==> config.mk <==
export PLATFORM = asap7
export DESIGN_NAME = stack_ctrl
export DESIGN_NICKNAME = d
export VERILOG_FILES = /design/src/rtl/stack_ctrl_pkg.sv /design/src/rtl/stack_ctrl.sv
export SDC_FILE = /design/constraint.sdc
export NUM_CORES = 1
export LEC_CHECK = 0
export ABC_CLOCK_PERIOD_IN_PS = 450
export BUFFER_PORTS_ARGS = -buffer_cell BUFx2_ASAP7_75t_R
export CAP_MARGIN = 20
export CORE_MARGIN = 1
export CORE_UTILIZATION = 40
export CORNER = TC
export DETAILED_ROUTE_END_ITERATION = 8
export HOLD_SLACK_MARGIN = 2.0
export PLACE_DENSITY = 0.67
export SLEW_MARGIN = 40
export SYNTH_ARGS = -nofsm -noshare
export SYNTH_HDL_FRONTEND = slang
export SYNTH_SLANG_ARGS = --single-unit
==> constraint.sdc <==
# times in ps, capacitances in fF
create_clock -name clk -period 450 [get_ports clk]
set_input_delay 112.5 -clock clk [delete_from_list [all_inputs] [get_ports clk]]
set_output_delay 112.5 -clock clk [all_outputs]
set_load 2 [all_outputs]
==> src/rtl/stack_ctrl_pkg.sv <==
// Shared types and default geometry for the stack sequencer.
//   stack_op_t : decoder request opcodes
//   state_t    : sequencer FSM states
//   fault_t    : sticky fault codes
package stack_ctrl_pkg;

  localparam int unsigned DW_DEF       = 16;
  localparam int unsigned AW_DEF       = 10;
  localparam int unsigned SP_TOP_DEF   = 32'h3FF;
  localparam int unsigned SP_LIMIT_DEF = 32'h300;

  typedef enum logic [2:0] {
    OP_NOP  = 3'd0,
    OP_PUSH = 3'd1,
    OP_POP  = 3'd2,
    OP_CALL = 3'd3,
    OP_RET  = 3'd4,
    OP_LDSP = 3'd5
  } stack_op_t;

  typedef enum logic [2:0] {
    ST_IDLE  = 3'd0,
    ST_WRITE = 3'd1,
    ST_INC   = 3'd2,
    ST_READ  = 3'd3,
    ST_RESP  = 3'd4,
    ST_FAULT = 3'd5
  } state_t;

  typedef enum logic [1:0] {
    FLT_NONE      = 2'd0,
    FLT_OVERFLOW  = 2'd1,
    FLT_UNDERFLOW = 2'd2
  } fault_t;

endpackage

==> src/rtl/stack_ctrl.sv <==
// Stack sequencer: turns PUSH/POP/CALL/RET/LDSP requests into stack-pointer
// strobes and stack-RAM accesses. The stack grows down; SP names the next free
// slot (write-then-decrement, increment-then-read).
// Ports:
//   clk, rst                 clock, async active-high reset
//   req_*                    decoder request channel (valid/ready)
//   sp_val / sp_inc,dec,load,din  stack pointer readback and control
//   mem_*                    stack RAM port, read data one cycle after mem_re
//   rsp_*                    POP/RET result channel (valid/ready)
//   fault, fault_code, fault_clr  sticky overflow/underflow reporting
module stack_ctrl
  import stack_ctrl_pkg::*;
#(
  parameter int unsigned DW       = DW_DEF,
  parameter int unsigned AW       = AW_DEF,
  parameter int unsigned SP_TOP   = SP_TOP_DEF,
  parameter int unsigned SP_LIMIT = SP_LIMIT_DEF
) (
  input  logic          clk,
  input  logic          rst,
  input  logic          req_valid,
  output logic          req_ready,
  input  stack_op_t     req_op,
  input  logic [DW-1:0] req_data,
  input  logic [AW-1:0] req_pc,
  input  logic [AW-1:0] sp_val,
  output logic          sp_inc,
  output logic          sp_dec,
  output logic          sp_load,
  output logic [AW-1:0] sp_din,
  output logic [AW-1:0] mem_addr,
  output logic          mem_we,
  output logic          mem_re,
  output logic [DW-1:0] mem_wdata,
  input  logic [DW-1:0] mem_rdata,
  output logic          rsp_valid,
  input  logic          rsp_ready,
  output logic [DW-1:0] rsp_data,
  output logic          rsp_ret,
  output logic          fault,
  output fault_t        fault_code,
  input  logic          fault_clr
);

  localparam logic [AW-1:0] SP_EMPTY = AW'(SP_TOP);
  localparam logic [AW-1:0] SP_FULL  = AW'(SP_LIMIT - 1);

  state_t        state_q;
  logic [DW-1:0] word_q;
  logic          is_ret_q;
  logic [AW-1:0] mem_addr_q;
  logic          mem_we_q;
  logic          mem_re_q;
  logic          sp_inc_q;
  logic          sp_dec_q;
  logic          rsp_valid_q;
  logic [DW-1:0] rsp_data_q;
  logic          rsp_cap_q;
  logic          rsp_ret_q;
  logic          fault_q;
  fault_t        fault_code_q;
  logic          accept;

  assign req_ready = (state_q == ST_IDLE);
  assign accept    = req_valid & req_ready;

  // LDSP acts in the acceptance cycle itself, so its strobe is decoded directly
  // from the request rather than registered.
  assign sp_load = accept & (req_op == OP_LDSP);
  assign sp_din  = sp_load ? req_data[AW-1:0] : '0;

  // RAM data arrives in the first RESP cycle; it is forwarded then and held
  // from the captured copy afterwards so the result stays stable.
  assign rsp_data = (state_q == ST_RESP && !rsp_cap_q) ? mem_rdata : rsp_data_q;

  assign mem_addr   = mem_addr_q;
  assign mem_we     = mem_we_q;
  assign mem_re     = mem_re_q;
  assign mem_wdata  = word_q;
  assign sp_inc     = sp_inc_q;
  assign sp_dec     = sp_dec_q;
  assign rsp_valid  = rsp_valid_q;
  assign rsp_ret    = rsp_ret_q;
  assign fault      = fault_q;
  assign fault_code = fault_code_q;

  // Sequencer FSM with registered strobes; strobes default low every cycle.
  always_ff @(posedge clk or posedge rst) begin
    if (rst) begin
      state_q      <= ST_IDLE;
      word_q       <= '0;
      is_ret_q     <= 1'b0;
      mem_addr_q   <= '0;
      mem_we_q     <= 1'b0;
      mem_re_q     <= 1'b0;
      sp_inc_q     <= 1'b0;
      sp_dec_q     <= 1'b0;
      rsp_valid_q  <= 1'b0;
      rsp_data_q   <= '0;
      rsp_cap_q    <= 1'b0;
      rsp_ret_q    <= 1'b0;
      fault_q      <= 1'b0;
      fault_code_q <= FLT_NONE;
    end else begin
      mem_we_q <= 1'b0;
      mem_re_q <= 1'b0;
      sp_inc_q <= 1'b0;
      sp_dec_q <= 1'b0;
      case (state_q)
        ST_IDLE: begin
          if (accept) begin
            case (req_op)
              OP_PUSH, OP_CALL: begin
                if (sp_val == SP_FULL) begin
                  state_q      <= ST_FAULT;
                  fault_q      <= 1'b1;
                  fault_code_q <= FLT_OVERFLOW;
                end else begin
                  word_q     <= (req_op == OP_CALL) ? DW'(req_pc) : req_data;
                  mem_addr_q <= sp_val;
                  mem_we_q   <= 1'b1;
                  sp_dec_q   <= 1'b1;
                  state_q    <= ST_WRITE;
                end
              end
              OP_POP, OP_RET: begin
                if (sp_val == SP_EMPTY) begin
                  state_q      <= ST_FAULT;
                  fault_q      <= 1'b1;
                  fault_code_q <= FLT_UNDERFLOW;
                end else begin
                  is_ret_q <= (req_op == OP_RET);
                  sp_inc_q <= 1'b1;
                  state_q  <= ST_INC;
                end
              end
              default: state_q <= ST_IDLE;
            endcase
          end
        end
        ST_WRITE: state_q <= ST_IDLE;
        ST_INC: begin
          // SP still holds the pre-increment value during this cycle.
          mem_addr_q <= AW'(sp_val + AW'(1));
          mem_re_q   <= 1'b1;
          state_q    <= ST_READ;
        end
        ST_READ: begin
          rsp_valid_q <= 1'b1;
          rsp_ret_q   <= is_ret_q;
          rsp_cap_q   <= 1'b0;
          state_q     <= ST_RESP;
        end
        ST_RESP: begin
          if (!rsp_cap_q) begin
            rsp_data_q <= mem_rdata;
            rsp_cap_q  <= 1'b1;
          end
          if (rsp_ready) begin
            rsp_valid_q <= 1'b0;
            rsp_ret_q   <= 1'b0;
            state_q     <= ST_IDLE;
          end
        end
        ST_FAULT: begin
          if (fault_clr) begin
            fault_q      <= 1'b0;
            fault_code_q <= FLT_NONE;
            state_q      <= ST_IDLE;
          end
        end
        default: state_q <= ST_IDLE;
      endcase
    end
  end

endmodule

# Word level (Yosys, flattened, before mapping)
# Cells that the tools add are included.
totals:
  latchBits: 0
  wordCells: 92
  n_memories: 0
  mem_bits_ro: 0
  input_bits: 60
  out_inout_bits: 63
  register_bits: 55
  ramBits: 0
op_classes:
  mux: 39
  eq_ne: 19
  bitwise_logic: 5
  shifts: 0
  n_reduce_logical: 15
  multipliers: 0
  div_mod_pow: 0
  order_cmp: 0
  add_sub_neg: 1
op_table:
  columns: ["op", "count"]
  rows:
  - ["10-bit 2-to-1 mux", 4]
  - ["16-bit 2-to-1 mux", 2]
  - ["10-bit == test, second input constant", 2]
  - ["10-bit case mux with 2 select lines", 1]
  - ["3-bit 2-to-1 mux", 5]
  - ["3-bit case mux with 5 select lines", 1]
  - ["1-bit 2-to-1 mux", 14]
  - ["3-bit by 2-bit == test with 1-bit output, second input constant", 4]
  - ["3-bit == test, second input constant", 4]
  - ["4-bit AND reduction", 3]
  - ["10-bit by 1-bit adder with 10-bit output, second input constant", 1]
  - ["1-bit case mux with 2 select lines", 5]
  - ["2-bit 2-to-1 mux", 4]
  - ["2-bit case mux with 2 select lines", 2]
  - ["2-bit inequality test, second input constant", 3]
  - ["3-bit inequality test, second input constant", 2]
  - ["3-bit case mux with 2 select lines", 1]
  - ["6-bit AND reduction", 1]
  - ["2-bit nonzero test", 3]
  - ["2-bit by 1-bit inequality test with 1-bit output, second input constant", 2]
  - ["2-bit AND reduction", 2]
  - ["2-bit OR reduction", 2]
  - ["3-bit by 1-bit == test with 1-bit output, second input constant", 1]
  - ["3-bit zero test", 1]
  - ["6 further kinds", 9]

# Logic depth before layout (Yosys ltp)
# Gate-level depths: netlist of the first run.
depth:
  word_depth: 5
  depth_mapped: 9
  ltp_nobuf: 6

# Worst setup path before layout of the first run
# OpenSTA, ideal clock, no wires.
synth_timing:
  path_type: "input-to-output"
  from: "input req_valid"
  to: "output sp_din[0]"
  required_ps: 337.5
  arrival_time_ps: 243.9
  path_slack_ps: 93.6
  path_stages: 4
  path_cell_list: "BUFx2 AND5x1 BUFx2 AND2x2"
synth_between:
  elab_chain_len: 3
synth_rtl:
  columns: ["element", "line_no", "rtl"]
  rows:
  - ["start, declared", "stack_ctrl.sv:21", "input logic req_valid,"]
  - ["1-bit bitwise AND", "stack_ctrl.sv:65", "assign accept = req_valid & req_ready;"]
  - ["1-bit bitwise AND", "stack_ctrl.sv:69", "assign sp_load = accept & (req_op == OP_LDSP);"]
  - ["net sp_load", "stack_ctrl.sv:29", "output logic sp_load,"]
  - ["10-bit 2-to-1 mux", "stack_ctrl.sv:70", "assign sp_din = sp_load ? req_data[AW-1:0] : '0;"]
  - ["end, declared", "stack_ctrl.sv:30", "output logic [AW-1:0] sp_din,"]
# The timed path passes the listed nets, and every way through them passes these cells.

# Worst setup path after layout of the first run
layout_timing:
  from: "register state_q[1]"
  to: "output rsp_data[2]"
layout_between:
  elab_chain_len: 3
layout_rtl:
  columns: ["element", "line_no", "rtl"]
  rows:
  - ["start, declared", "stack_ctrl.sv:48", "state_t state_q;"]
  - ["start signal, assigned", "stack_ctrl.sv:90", "state_q <= ST_IDLE;"]
  - ["start signal, assigned", "stack_ctrl.sv:115", "state_q <= ST_FAULT;"]
  - ["start signal, assigned", "stack_ctrl.sv:123", "state_q <= ST_WRITE;"]
  - ["3-bit == test", "stack_ctrl.sv:74", "assign rsp_data = (state_q == ST_RESP && !rsp_cap_q) ? mem_rdata : rsp_data_q;"]
  - ["1-bit logical AND", "stack_ctrl.sv:74", null]
  - ["16-bit 2-to-1 mux", "stack_ctrl.sv:74", null]
  - ["end, declared", "stack_ctrl.sv:38", "output logic [DW-1:0] rsp_data,"]
# Every way passes these cells.

==> results of run 1 <==
-- per-stage QoR --
step,worst slack (ps),instance area (µm²)
global route,1.779,57.12
finish,18.37,57.12
floorplan,93.56,46.12
global placement,72.17,56.10
detailed placement,66.75,56.12
CTS,8.945,57.02
-- layout make-up --
class | instances | area [µm²]
sequential | 55 | 20.85
clock buffer | 6 | 0.5395
tie | 55 | 2.406
inverter | 52 | 2.347
clock inverter | 2 | 0.1895
timing repair buffer | 129 | 9.521
tap | 76 | 2.216
fill | 619 | 49.81
multi-input combinational | 191 | 19.06
-- registers in the layout, summed over array words and instances, names as in the netlist --
register	flops
rsp_cap_q	1
state_q	3
is_ret_q	1
mem_re	1
sp_inc	1
fault_code	2
rsp_data_q	16
mem_addr	10
rsp_valid	1
fault	1
rsp_ret	1
sp_dec	1
mem_wdata	16
-- final timing paths --
check	from	endpoint	slack, ps	cells past startpoint
worst max-delay path	state_q[1]	rsp_data[2]	18	6
worst min register to register	mem_addr[2]	mem_addr[2]	55	1
worst min-delay path	mem_addr[2]	mem_addr[2]	55	1
max in group asynchronous	rst	state_q[1]	326	2
min in group asynchronous	rst	mem_wdata[14]	78	2
worst max register to register	state_q[1]	mem_addr[5]	157	6
-- placed cells by master, fill, tap and decap left out, types with 2 or more instances in the layout --
| cell | count |
|---|---|
| NOR2x1_ASAP7_75t_R | 5 |
| AO221x1_ASAP7_75t_R | 3 |
| AND2x2_ASAP7_75t_R | 33 |
| BUFx2_ASAP7_75t_R | 127 |
| INVx4_ASAP7_75t_R | 2 |
| AO21x1_ASAP7_75t_R | 10 |
| OR2x2_ASAP7_75t_R | 2 |
| OR3x1_ASAP7_75t_R | 22 |
| AOI21x1_ASAP7_75t_R | 5 |
| XOR2x2_ASAP7_75t_R | 2 |
| DFFASRHQNx1_ASAP7_75t_R | 55 |
| XNOR2x2_ASAP7_75t_R | 4 |
| OA21x2_ASAP7_75t_R | 34 |
| OAI21x1_ASAP7_75t_R | 6 |
| AND5x1_ASAP7_75t_R | 3 |
| INVx1_ASAP7_75t_R | 50 |
| BUFx3_ASAP7_75t_R | 6 |
| AO21x2_ASAP7_75t_R | 4 |
| TIEHIx1_ASAP7_75t_R | 55 |
| AND4x1_ASAP7_75t_R | 7 |
| OA211x2_ASAP7_75t_R | 6 |
| AND3x1_ASAP7_75t_R | 16 |
| NAND2x1_ASAP7_75t_R | 22 |
-- repair_timing --
item,in CTS,in global routing
resized for setup,0,1
setup endpoints to repair,10,26
setup buffers,2,1
-- Yosys cell counts, drive strengths merged --
cell type,number,area (µm²)
AND2,33,2.887
AND3,16,1.400
AND4,7,0.7144
AND5,4,0.6415
AO21,14,1.283
AO22,1,0.1312
AO221,3,0.4374
AO32,1,0.1166
AOI21,5,0.5832
AOI211,1,0.1750
BUF,17,1.487
DFFASRHQN,55,20.85
INV,52,2.318
NAND2,22,1.925
NOR2,6,0.5832
OA21,34,3.470
OA211,6,0.6998
OAI21,6,0.6998
OAI22,1,0.1458
OR2,2,0.1750
OR3,22,1.925
OR4,1,0.1021
TIEHI,1,0.04374
XNOR2,4,0.6415
XOR2,2,0.3208
-- worst reg2reg max path: stages (launching register included) --
cell	delay (ps)
DFFASRHQNx1_ASAP7_75t_R	79
AND3x1_ASAP7_75t_R	45
AND4x1_ASAP7_75t_R	40
OAI21x1_ASAP7_75t_R	21
INVx4_ASAP7_75t_R	33
NOR2x2_ASAP7_75t_R	38
AO221x1_ASAP7_75t_R	37
-- cells by family (layout without fill, tap and decap cells) --
logic type,after synthesis,in the layout,synth area share
AND/OR/NAND/NOR,113,113,0.2366
flip-flops,55,55,0.4765
buffers and inverters,69,189,0.08697
other,1,55,0.0009997
XOR/XNOR,6,6,0.02199
AO/OA/AOI/OAI,72,72,0.1769
-- per-layer routing --
layer / share of wire / GRT usage / wire length (µm)
M2: 0.35 / 0.1633 / 344
M3: 0.47 / 0.1592 / 456
M4: 0.11 / 0.02618 / 107
M5: 0.073 / 0.03194 / 71
M6: 0 / 0 / 0
M7: 0 / 0 / 0
-- where the power goes --
group	switching [mW]	internal [mW]	total (mW)
Clock	0.0471	0.0215	0.0686
Sequential	0.0299	0.245	0.274
Combinational	0.206	0.198	0.403
Total	0.283	0.464	0.746
==> metrics.cfg, run 1 <==
[route]
drt_drc_violations_left = 0
wire_per_inst_um = 1.730
detail_route.first_pass.iterations = 4
wirelength_um = 979
ant_nets = 0
detailroute.via_count = 3529
detail_route.iter0.violations = 77
detail_route.vias_per_cell = 6.235

[cts]
tritoncts = built
cts_inserted_buffers = 5
cts-root-to-sink-buffers = 2
cts_clock_pin_slew_for_the_worst_setup_and_hold_paths_ps = 50
cts.sinks = 55
clk-insertion-delay-late_ps = 61
clk_root_buffer_cell = BUFx2_ASAP7_75t_R
postCtsHoldBufs = 0
cts.htree.levels = 2

[timing]
timing.final.crit_period_ps = 431.6
tightest_slew_ps = 168.3
min_period_over_period = 0.9592
finalHoldViolations = 0
hold_ws_ps = 55.15
finalClockSkew_ps = 6.745
unrepaired_setup_endpoints_after_global_routing = no
setup_tns_ps = 0
setup_violations = 0
relSlewSlack = 0.4739
fmax_mhz = 2317
slew_viol_final = 0

[final_layout]
area_growth_syn_to_layout_pct = 30.56
antenna_cells_inserted = 0
finalNetCount = 549
layout.cells.non_filler = 566
final_layout_size_suffix_gt1_frac = 0.4612
final_util = 0.5342

[setup_path]
arrival_ps = 319
start_kind = flip-flop
crit_path_max_fanout = 32
crit_path_frequent_cell = NAND2x1_ASAP7_75t_R
required_ps = 338
critPathSlowestCell = DFFASRHQNx1_ASAP7_75t_R
critical_path.top_delay_family = flip-flops
maximum_cell_stage_delay_along_the_critical_path_ps = 79
setup.worst_path.class = reg -> out
crit_path_cell_trace = NAND2x1, OR3x1, BUFx4, NAND2x1, OA21x2, BUFx2
worst_setup_ep_type = output port
path_buf_inv = 2

[floorplan]
initial_core_utilization = 0.4092
die_height_um = 12.46
design.die.area_um2 = 155.2
placement_rows = 38
dieWidth_um = 12.46
design.portCount = 123
core-area_um2 = 106.9

[placement]
place_hpwl_um = 746.1
numPortBuffers = 122
dpl.cell_count = 555
finalWeightedCongestion = 0.5204

[synthesis]
postSynthRegisterBits = 55
synthesis.instances = 316
synth_warnings = 1
synthesis.area_per_instance_um2 = 0.1385
synth_area_um2 = 43.76
yosysSeqAreaShare = 0.4765
yosysUniqueCellTypes = 31

[hold_path]
holdCritPathClass = reg -> reg

[global_routing]
number_of_global_route_vias_before_repair = 3427
grt_max_degree = 56
gr-total-overflow = 0
gr-usage-all-layers = 0.07755
grt_pass1_wl_mm = 1.553

[power]
pwr_density_cell_nw_per_um2 = 13070
power_mw = 0.7464
p_leak_nw = 40.06
vdd.ir_drop.worst_mv = 5.808

[status]
outcome = finished, final reports clean

[job]
drv.max_cap_violation_count = 0

No activity file was read; power rests on OpenSTA's default activity.
==> run 2: changes to the inputs <==
REMOVE_ABC_BUFFERS = 1   (was not set)
==> metrics.cfg, run 2 (same netlist as run 1, synthesis figures left out) <==
[global_routing]
grt_max_degree = 56  ; unchanged
gr-usage-all-layers = 0.07731  ; -0.0002384
gr-total-overflow = 0  ; unchanged
grt_pass1_wl_mm = 1.546  ; -0.45%
number_of_global_route_vias_before_repair = 3277  ; -4.4%

[power]
power.share.switching = 0.3762  ; -0.002329
internal_power_mw = 0.4682  ; +0.92%
share_comb_of_total_power = 0.540  ; about the same
pwr_density_cell_nw_per_um2 = 13000  ; -0.54%
p_leak_nw = 41.07  ; +2.5%
power_mw = 0.7505  ; +0.55%
vdd.ir_drop.worst_mv = 5.197  ; -11%
switching_power_mw = 0.2823  ; about the same
share_seq_of_total_power = 0.368  ; about the same
p_clk_frac = 0.092  ; about the same

[setup_path]
crit_path_max_fanout = 32  ; unchanged
reg2reg_depth = 6  ; unchanged
start_kind = flip-flop
crit_path_frequent_cell = NAND2x1_ASAP7_75t_R
maximum_cell_stage_delay_along_the_critical_path_ps = 81  ; +2 ps
required_ps = 338  ; about the same
r2r_start = state_q[1]
regToRegSetupSlack_ps = 151  ; -6 ps
crit_path_cell_trace = NAND2x1, OR3x1, BUFx3, NAND2x1, OA21x2, BUFx2
worst_setup_ep_type = output port
worstReg2RegEnd = mem_addr[6]
arrival_ps = 320  ; about the same
setup.worst_path.class = reg -> out
critPathSlowestCell = DFFASRHQNx1_ASAP7_75t_R

[placement]
placed_area_um2 = 56.03  ; -0.16%
dpl.cell_count = 554  ; -0.18%
numPortBuffers = 122  ; unchanged
finalWeightedCongestion = 0.5436  ; +4.5%
place_hpwl_um = 751.9  ; +0.78%

[route]
wl_m4_um = 115  ; +7.5%
drt_drc_violations_left = 0  ; unchanged
detail_route.vias_per_cell = 6.099  ; -2.2%
detailroute.via_count = 3464  ; -1.8%
detail_route.iter0.violations = 45  ; -42%
detail_route.first_pass.iterations = 3  ; -1
detail_route.wirelength.m2_um = 368  ; +7.0%
m3WireLength_um = 441  ; -3.3%
ant_nets = 0  ; unchanged
wire_per_inst_um = 1.738  ; +0.46%
wirelength_um = 987  ; +0.82%

[floorplan]
placement_rows = 38  ; unchanged
design.die.area_um2 = 155.2  ; unchanged
design.portCount = 123  ; unchanged
core-area_um2 = 106.9  ; unchanged
dieWidth_um = 12.46  ; unchanged
die_height_um = 12.46  ; unchanged
initial_core_utilization = 0.4092  ; unchanged

[final_layout]
final_cell_area_um2 = 57.75  ; +1.1%
final_layout_size_suffix_gt1_frac = 0.4634  ; +0.002190
finalNetCount = 551  ; +0.36%
nFillCells = 622  ; +0.48%
antenna_cells_inserted = 0  ; unchanged
multiInputGateArea_um2 = 19.06  ; unchanged
area.sequential_um2 = 20.85  ; unchanged
layout.cells.most_common_list = BUFx2_ASAP7_75t_R, DFFASRHQNx1_ASAP7_75t_R, TIEHIx1_ASAP7_75t_R
area_growth_syn_to_layout_pct = 31.99
final_util = 0.5401  ; +0.005863
layout_commonest_cell = BUFx2_ASAP7_75t_R
layout.cells.non_filler = 568  ; +0.35%

[timing]
tightest_slew_ps = 118.0  ; -50.30 ps
finalClockSkew_ps = 6.306  ; -0.4397 ps
setup_violations = 0  ; unchanged
slew_viol_final = 0  ; unchanged
finalHoldViolations = 0  ; unchanged
min_period_over_period = 0.9617  ; +0.002515
setup_tns_ps = 0  ; unchanged
unrepaired_setup_endpoints_after_global_routing = no
timing.final.crit_period_ps = 432.8  ; +1.132 ps
relSlewSlack = 0.6311  ; +0.1572
fmax_mhz = 2311  ; -0.26%

[cts]
cts.sinks = 55  ; unchanged
tritoncts = built
cts.htree.levels = 2  ; unchanged
post_cts.resized_instances = 0  ; unchanged
cts-root-to-sink-buffers = 2  ; unchanged
clk-insertion-delay-late_ps = 60  ; about the same
cts_clock_pin_slew_for_the_worst_setup_and_hold_paths_ps = 47  ; -3 ps
cts_inserted_buffers = 5  ; unchanged
clk_root_buffer_cell = BUFx2_ASAP7_75t_R

[job]
drv.max_cap_violation_count = 0  ; unchanged

[status]
outcome = finished, final reports clean

[hold_path]
holdCritPathClass = in -> async

## run 2: cell count changes in the layout (fill, tap and decap cells not counted)
| cell | change |
|---|---|
| BUFx10_ASAP7_75t_R | +1 |
| BUFx16f_ASAP7_75t_R | +2 |
| BUFx2_ASAP7_75t_R | +1 |
| BUFx3_ASAP7_75t_R | +1 |
| BUFx4_ASAP7_75t_R | -1 |
| BUFx8_ASAP7_75t_R | -1 |
| INVx5_ASAP7_75t_R | -1 |
## run 2: per-layer routing
layer,track usage,share of wire
M2,0.1760,0.37
M3,0.1456,0.45
M4,0.03010,0.12
M5,0.03086,0.062
M6,0,0
M7,0,0
## run 2: what timing repair did
item | CTS | global route
setup buffers | 4 | 0
hold buffers | 0 | 0
setup endpoints to repair | 26 | 0
hold endpoints to repair | 0 | 0
## run 2: critical path: cells and delay by family, from the launching register on
family	cells	cell delay, ps
flip-flops	1	81
AND/OR/NAND/NOR	3	73
buffers and inverters	2	64
AO/OA/AOI/OAI	1	27
## run 2: power by group through the flow
stage | combinational [mW] | clock (mW) | sequential, mW
2_1_floorplan | 0.271 | 0 | 0.285
3_3_place_gp | 0.390 | 0 | 0.287
3_5_place_dp | 0.393 | 0 | 0.287
4_1_cts | 0.407 | 0.0720 | 0.276
5_1_grt | 0.427 | 0.0750 | 0.280
6_report | 0.405 | 0.0693 | 0.276
## run 2: cell type report
| class | count | share of cell area |
|---|---|---|
| Clock buffer | 7 | 0.01111 |
| Sequential cell | 55 | 0.3610 |
| Tie cell | 55 | 0.04166 |
| Multi-Input combinational cell | 191 | 0.3300 |
| Tap cell | 76 | 0.03837 |
| Clock inverter | 1 | 0.001515 |
| Timing Repair Buffer | 131 | 0.1757 |
| Inverter | 52 | 0.04065 |
## run 2: worst max-delay path by stage
stage	startpoint	endpoint	slack (ps)	depth (start not counted)
2_1_floorplan	state_q[1]	rsp_data[0]	46	3
3_3_place_gp	req_valid	sp_din[6]	71	4
3_5_place_dp	state_q[0]	rsp_data[12]	66	6
4_1_cts	state_q[1]	sp_din[7]	17	4
5_1_grt	state_q[0]	rsp_data[12]	4	6
6_report	state_q[1]	rsp_data[12]	17	6
## run 2: stage by stage
step / worst slack (ps) / hold slack (ps)
floorplan: 46.00 / 55.97
global placement: 71.30 / 57.88
detailed placement: 66.12 / 58.54
CTS: 16.57 / 52.33
global route: 3.790 / 38.10
finish: 17.24 / 44.03
==> run 3: changes to the inputs <==
CORE_ASPECT_RATIO = 1.1   (was not set)
==> metrics.cfg, run 3 (same netlist as run 1, synthesis figures left out) <==
[cts]
cts_clock_pin_slew_for_the_worst_setup_and_hold_paths_ps = 29  ; -18 ps
cts.sinks = 55  ; unchanged
cts-root-to-sink-buffers = 2  ; unchanged
cts_inserted_buffers = 5  ; unchanged
cts.htree.levels = 2  ; unchanged
clk_root_buffer_cell = BUFx4_ASAP7_75t_R
tritoncts = built
clk-insertion-delay-late_ps = 59  ; about the same
post_cts.resized_instances = 0  ; unchanged

[final_layout]
layout.cells.non_filler = 569  ; +0.18%
final_layout_size_suffix_gt1_frac = 0.4601  ; -0.003292
final_cell_area_um2 = 57.39  ; -0.63%
nFillCells = 640  ; +2.9%
layout_commonest_cell = BUFx2_ASAP7_75t_R
area_growth_syn_to_layout_pct = 31.16
final_util = 0.5348  ; -0.005304
antenna_cells_inserted = 0  ; unchanged
layout.cells.most_common_list = BUFx2_ASAP7_75t_R, DFFASRHQNx1_ASAP7_75t_R, TIEHIx1_ASAP7_75t_R
finalNetCount = 549  ; -0.36%

[timing]
fmax_mhz = 2294  ; -0.71%
setup_tns_ps = 0  ; unchanged
timing.final.crit_period_ps = 435.9  ; +3.109 ps
tightest_slew_ps = 172.8  ; +54.81 ps
unrepaired_setup_endpoints_after_global_routing = no
relSlewSlack = 0.4598  ; -0.1713
slew_viol_final = 0  ; unchanged
min_period_over_period = 0.9686  ; +0.006909
layout_setup_ws_ps = 14.13  ; -3.109 ps
finalHoldViolations = 0  ; unchanged
finalClockSkew_ps = 4.403  ; -1.903 ps
hold_ws_ps = 56.18  ; +12.15 ps
setup_violations = 0  ; unchanged

[setup_path]
crit_path_max_fanout = 11  ; -66%
critPathSlowestCell = DFFASRHQNx1_ASAP7_75t_R
path_buf_inv = 1  ; -1
worst_setup_ep_type = output port
critical_path.top_delay_family = simple AND/OR/NAND/NOR gates
crit_path_cell_trace = AND3x1, AND5x1, AND2x2, BUFx2
r2r_start = state_q[2]
start_kind = flip-flop
worstReg2RegEnd = mem_wdata[12]
maximum_cell_stage_delay_along_the_critical_path_ps = 86  ; +5 ps
required_ps = 338  ; about the same
arrival_ps = 323  ; +3 ps
reg2reg_depth = 6  ; unchanged
regToRegSetupSlack_ps = 150  ; about the same
setup.worst_path.class = reg -> out
crit_path_start = state_q[2]

[power]
pwr_density_cell_nw_per_um2 = 13250  ; +2.0%
p_leak_nw = 40.37  ; -1.7%
vdd.ir_drop.worst_mv = 5.119  ; -1.5%
power_mw = 0.7604  ; +1.3%

[route]
wirelength_um = 983  ; -0.41%
wire_per_inst_um = 1.728  ; -0.58%
drt_drc_violations_left = 0  ; unchanged
detail_route.vias_per_cell = 6.018  ; -1.3%
ant_nets = 0  ; unchanged
detailroute.via_count = 3424  ; -1.2%
detail_route.iter0.violations = 55  ; +22%
detail_route.first_pass.iterations = 4  ; +1

[status]
outcome = finished, final reports clean

[placement]
pre_cts_ws_ps = 67.56  ; +1.442 ps
dpl.cell_count = 558  ; +0.72%
numPortBuffers = 122  ; unchanged
finalWeightedCongestion = 0.5336  ; -1.8%
placed_area_um2 = 56.15  ; +0.21%
place_hpwl_um = 766  ; +1.9%

[hold_path]
holdCritPathClass = reg -> reg
hold_depth = 1
hold_path_end = mem_addr[2]
timing.hold.worst.start = mem_addr[2]

[global_routing]
gr-total-overflow = 0  ; unchanged
gr-usage-all-layers = 0.07811  ; +0.0007952
grt_max_degree = 56  ; unchanged
number_of_global_route_vias_before_repair = 3371  ; +2.9%
grt_pass1_wl_mm = 1.584  ; +2.5%

[floorplan]
dieWidth_um = 11.97  ; -3.9%
die_height_um = 12.97  ; +4.1%
placement_rows = 40  ; +5.3%
core-area_um2 = 107.3  ; +0.35%
design.portCount = 123  ; unchanged
initial_core_utilization = 0.4077  ; -0.001445
design.die.area_um2 = 155.3  ; about the same

[job]
drv.max_cap_violation_count = 0  ; unchanged

-- run 3: cell types whose count changed in the layout (fill, tap and decap cells not counted), sizes merged --
cell and delta:
BUF -2, INV -1
-- run 3: repair_timing --
item	CTS	global route
setup buffers	2	2
pin swaps	0	0
setup endpoints to repair	17	10
hold buffers	0	0
-- run 3: report_power, final --
group	switching, mW	internal (mW)	total, mW
clock network	0.0421	0.0370	0.0791
registers	0.0336	0.246	0.279
logic	0.204	0.198	0.402
total	0.280	0.481	0.760
-- run 3: how the worst max path moves through the flow --
stage                    to  slack, ps  depth (start not counted)
2_1_floorplan   rsp_data[0]         46                          3
3_3_place_gp    rsp_data[8]         71                          6
3_5_place_dp   rsp_data[10]         68                          6
4_1_cts           sp_din[8]          5                          4
5_1_grt           sp_din[8]          3                          4
6_report          sp_din[8]         14                          4
-- run 3: area by class of cell --
| type | count | area [µm²] | area share |
|---|---|---|---|
| Sequential cell | 55 | 20.85 | 0.3633 |
| Tap cell | 80 | 2.333 | 0.04065 |
| Multi-Input combinational cell | 191 | 19.06 | 0.3321 |
| Inverter | 52 | 2.347 | 0.04090 |
| Clock buffer | 7 | 0.8894 | 0.01550 |
| Timing Repair Buffer | 129 | 9.506 | 0.1657 |
| Tie cell | 55 | 2.406 | 0.04192 |
-- run 3: metal layers --
layer | vias up | wire, µm | part of all wire | track usage
M3 | 214 | 479 | 0.49 | 0.1570
M2 | 1811 | 361 | 0.37 | 0.1686
M6 | 0 | 0 | 0 | 0
M5 | 0 | 64 | 0.065 | 0.03288
M1 | 1322 | - | - | -
M7 | - | 0 | 0 | 0
M4 | 77 | 78 | 0.079 | 0.02540
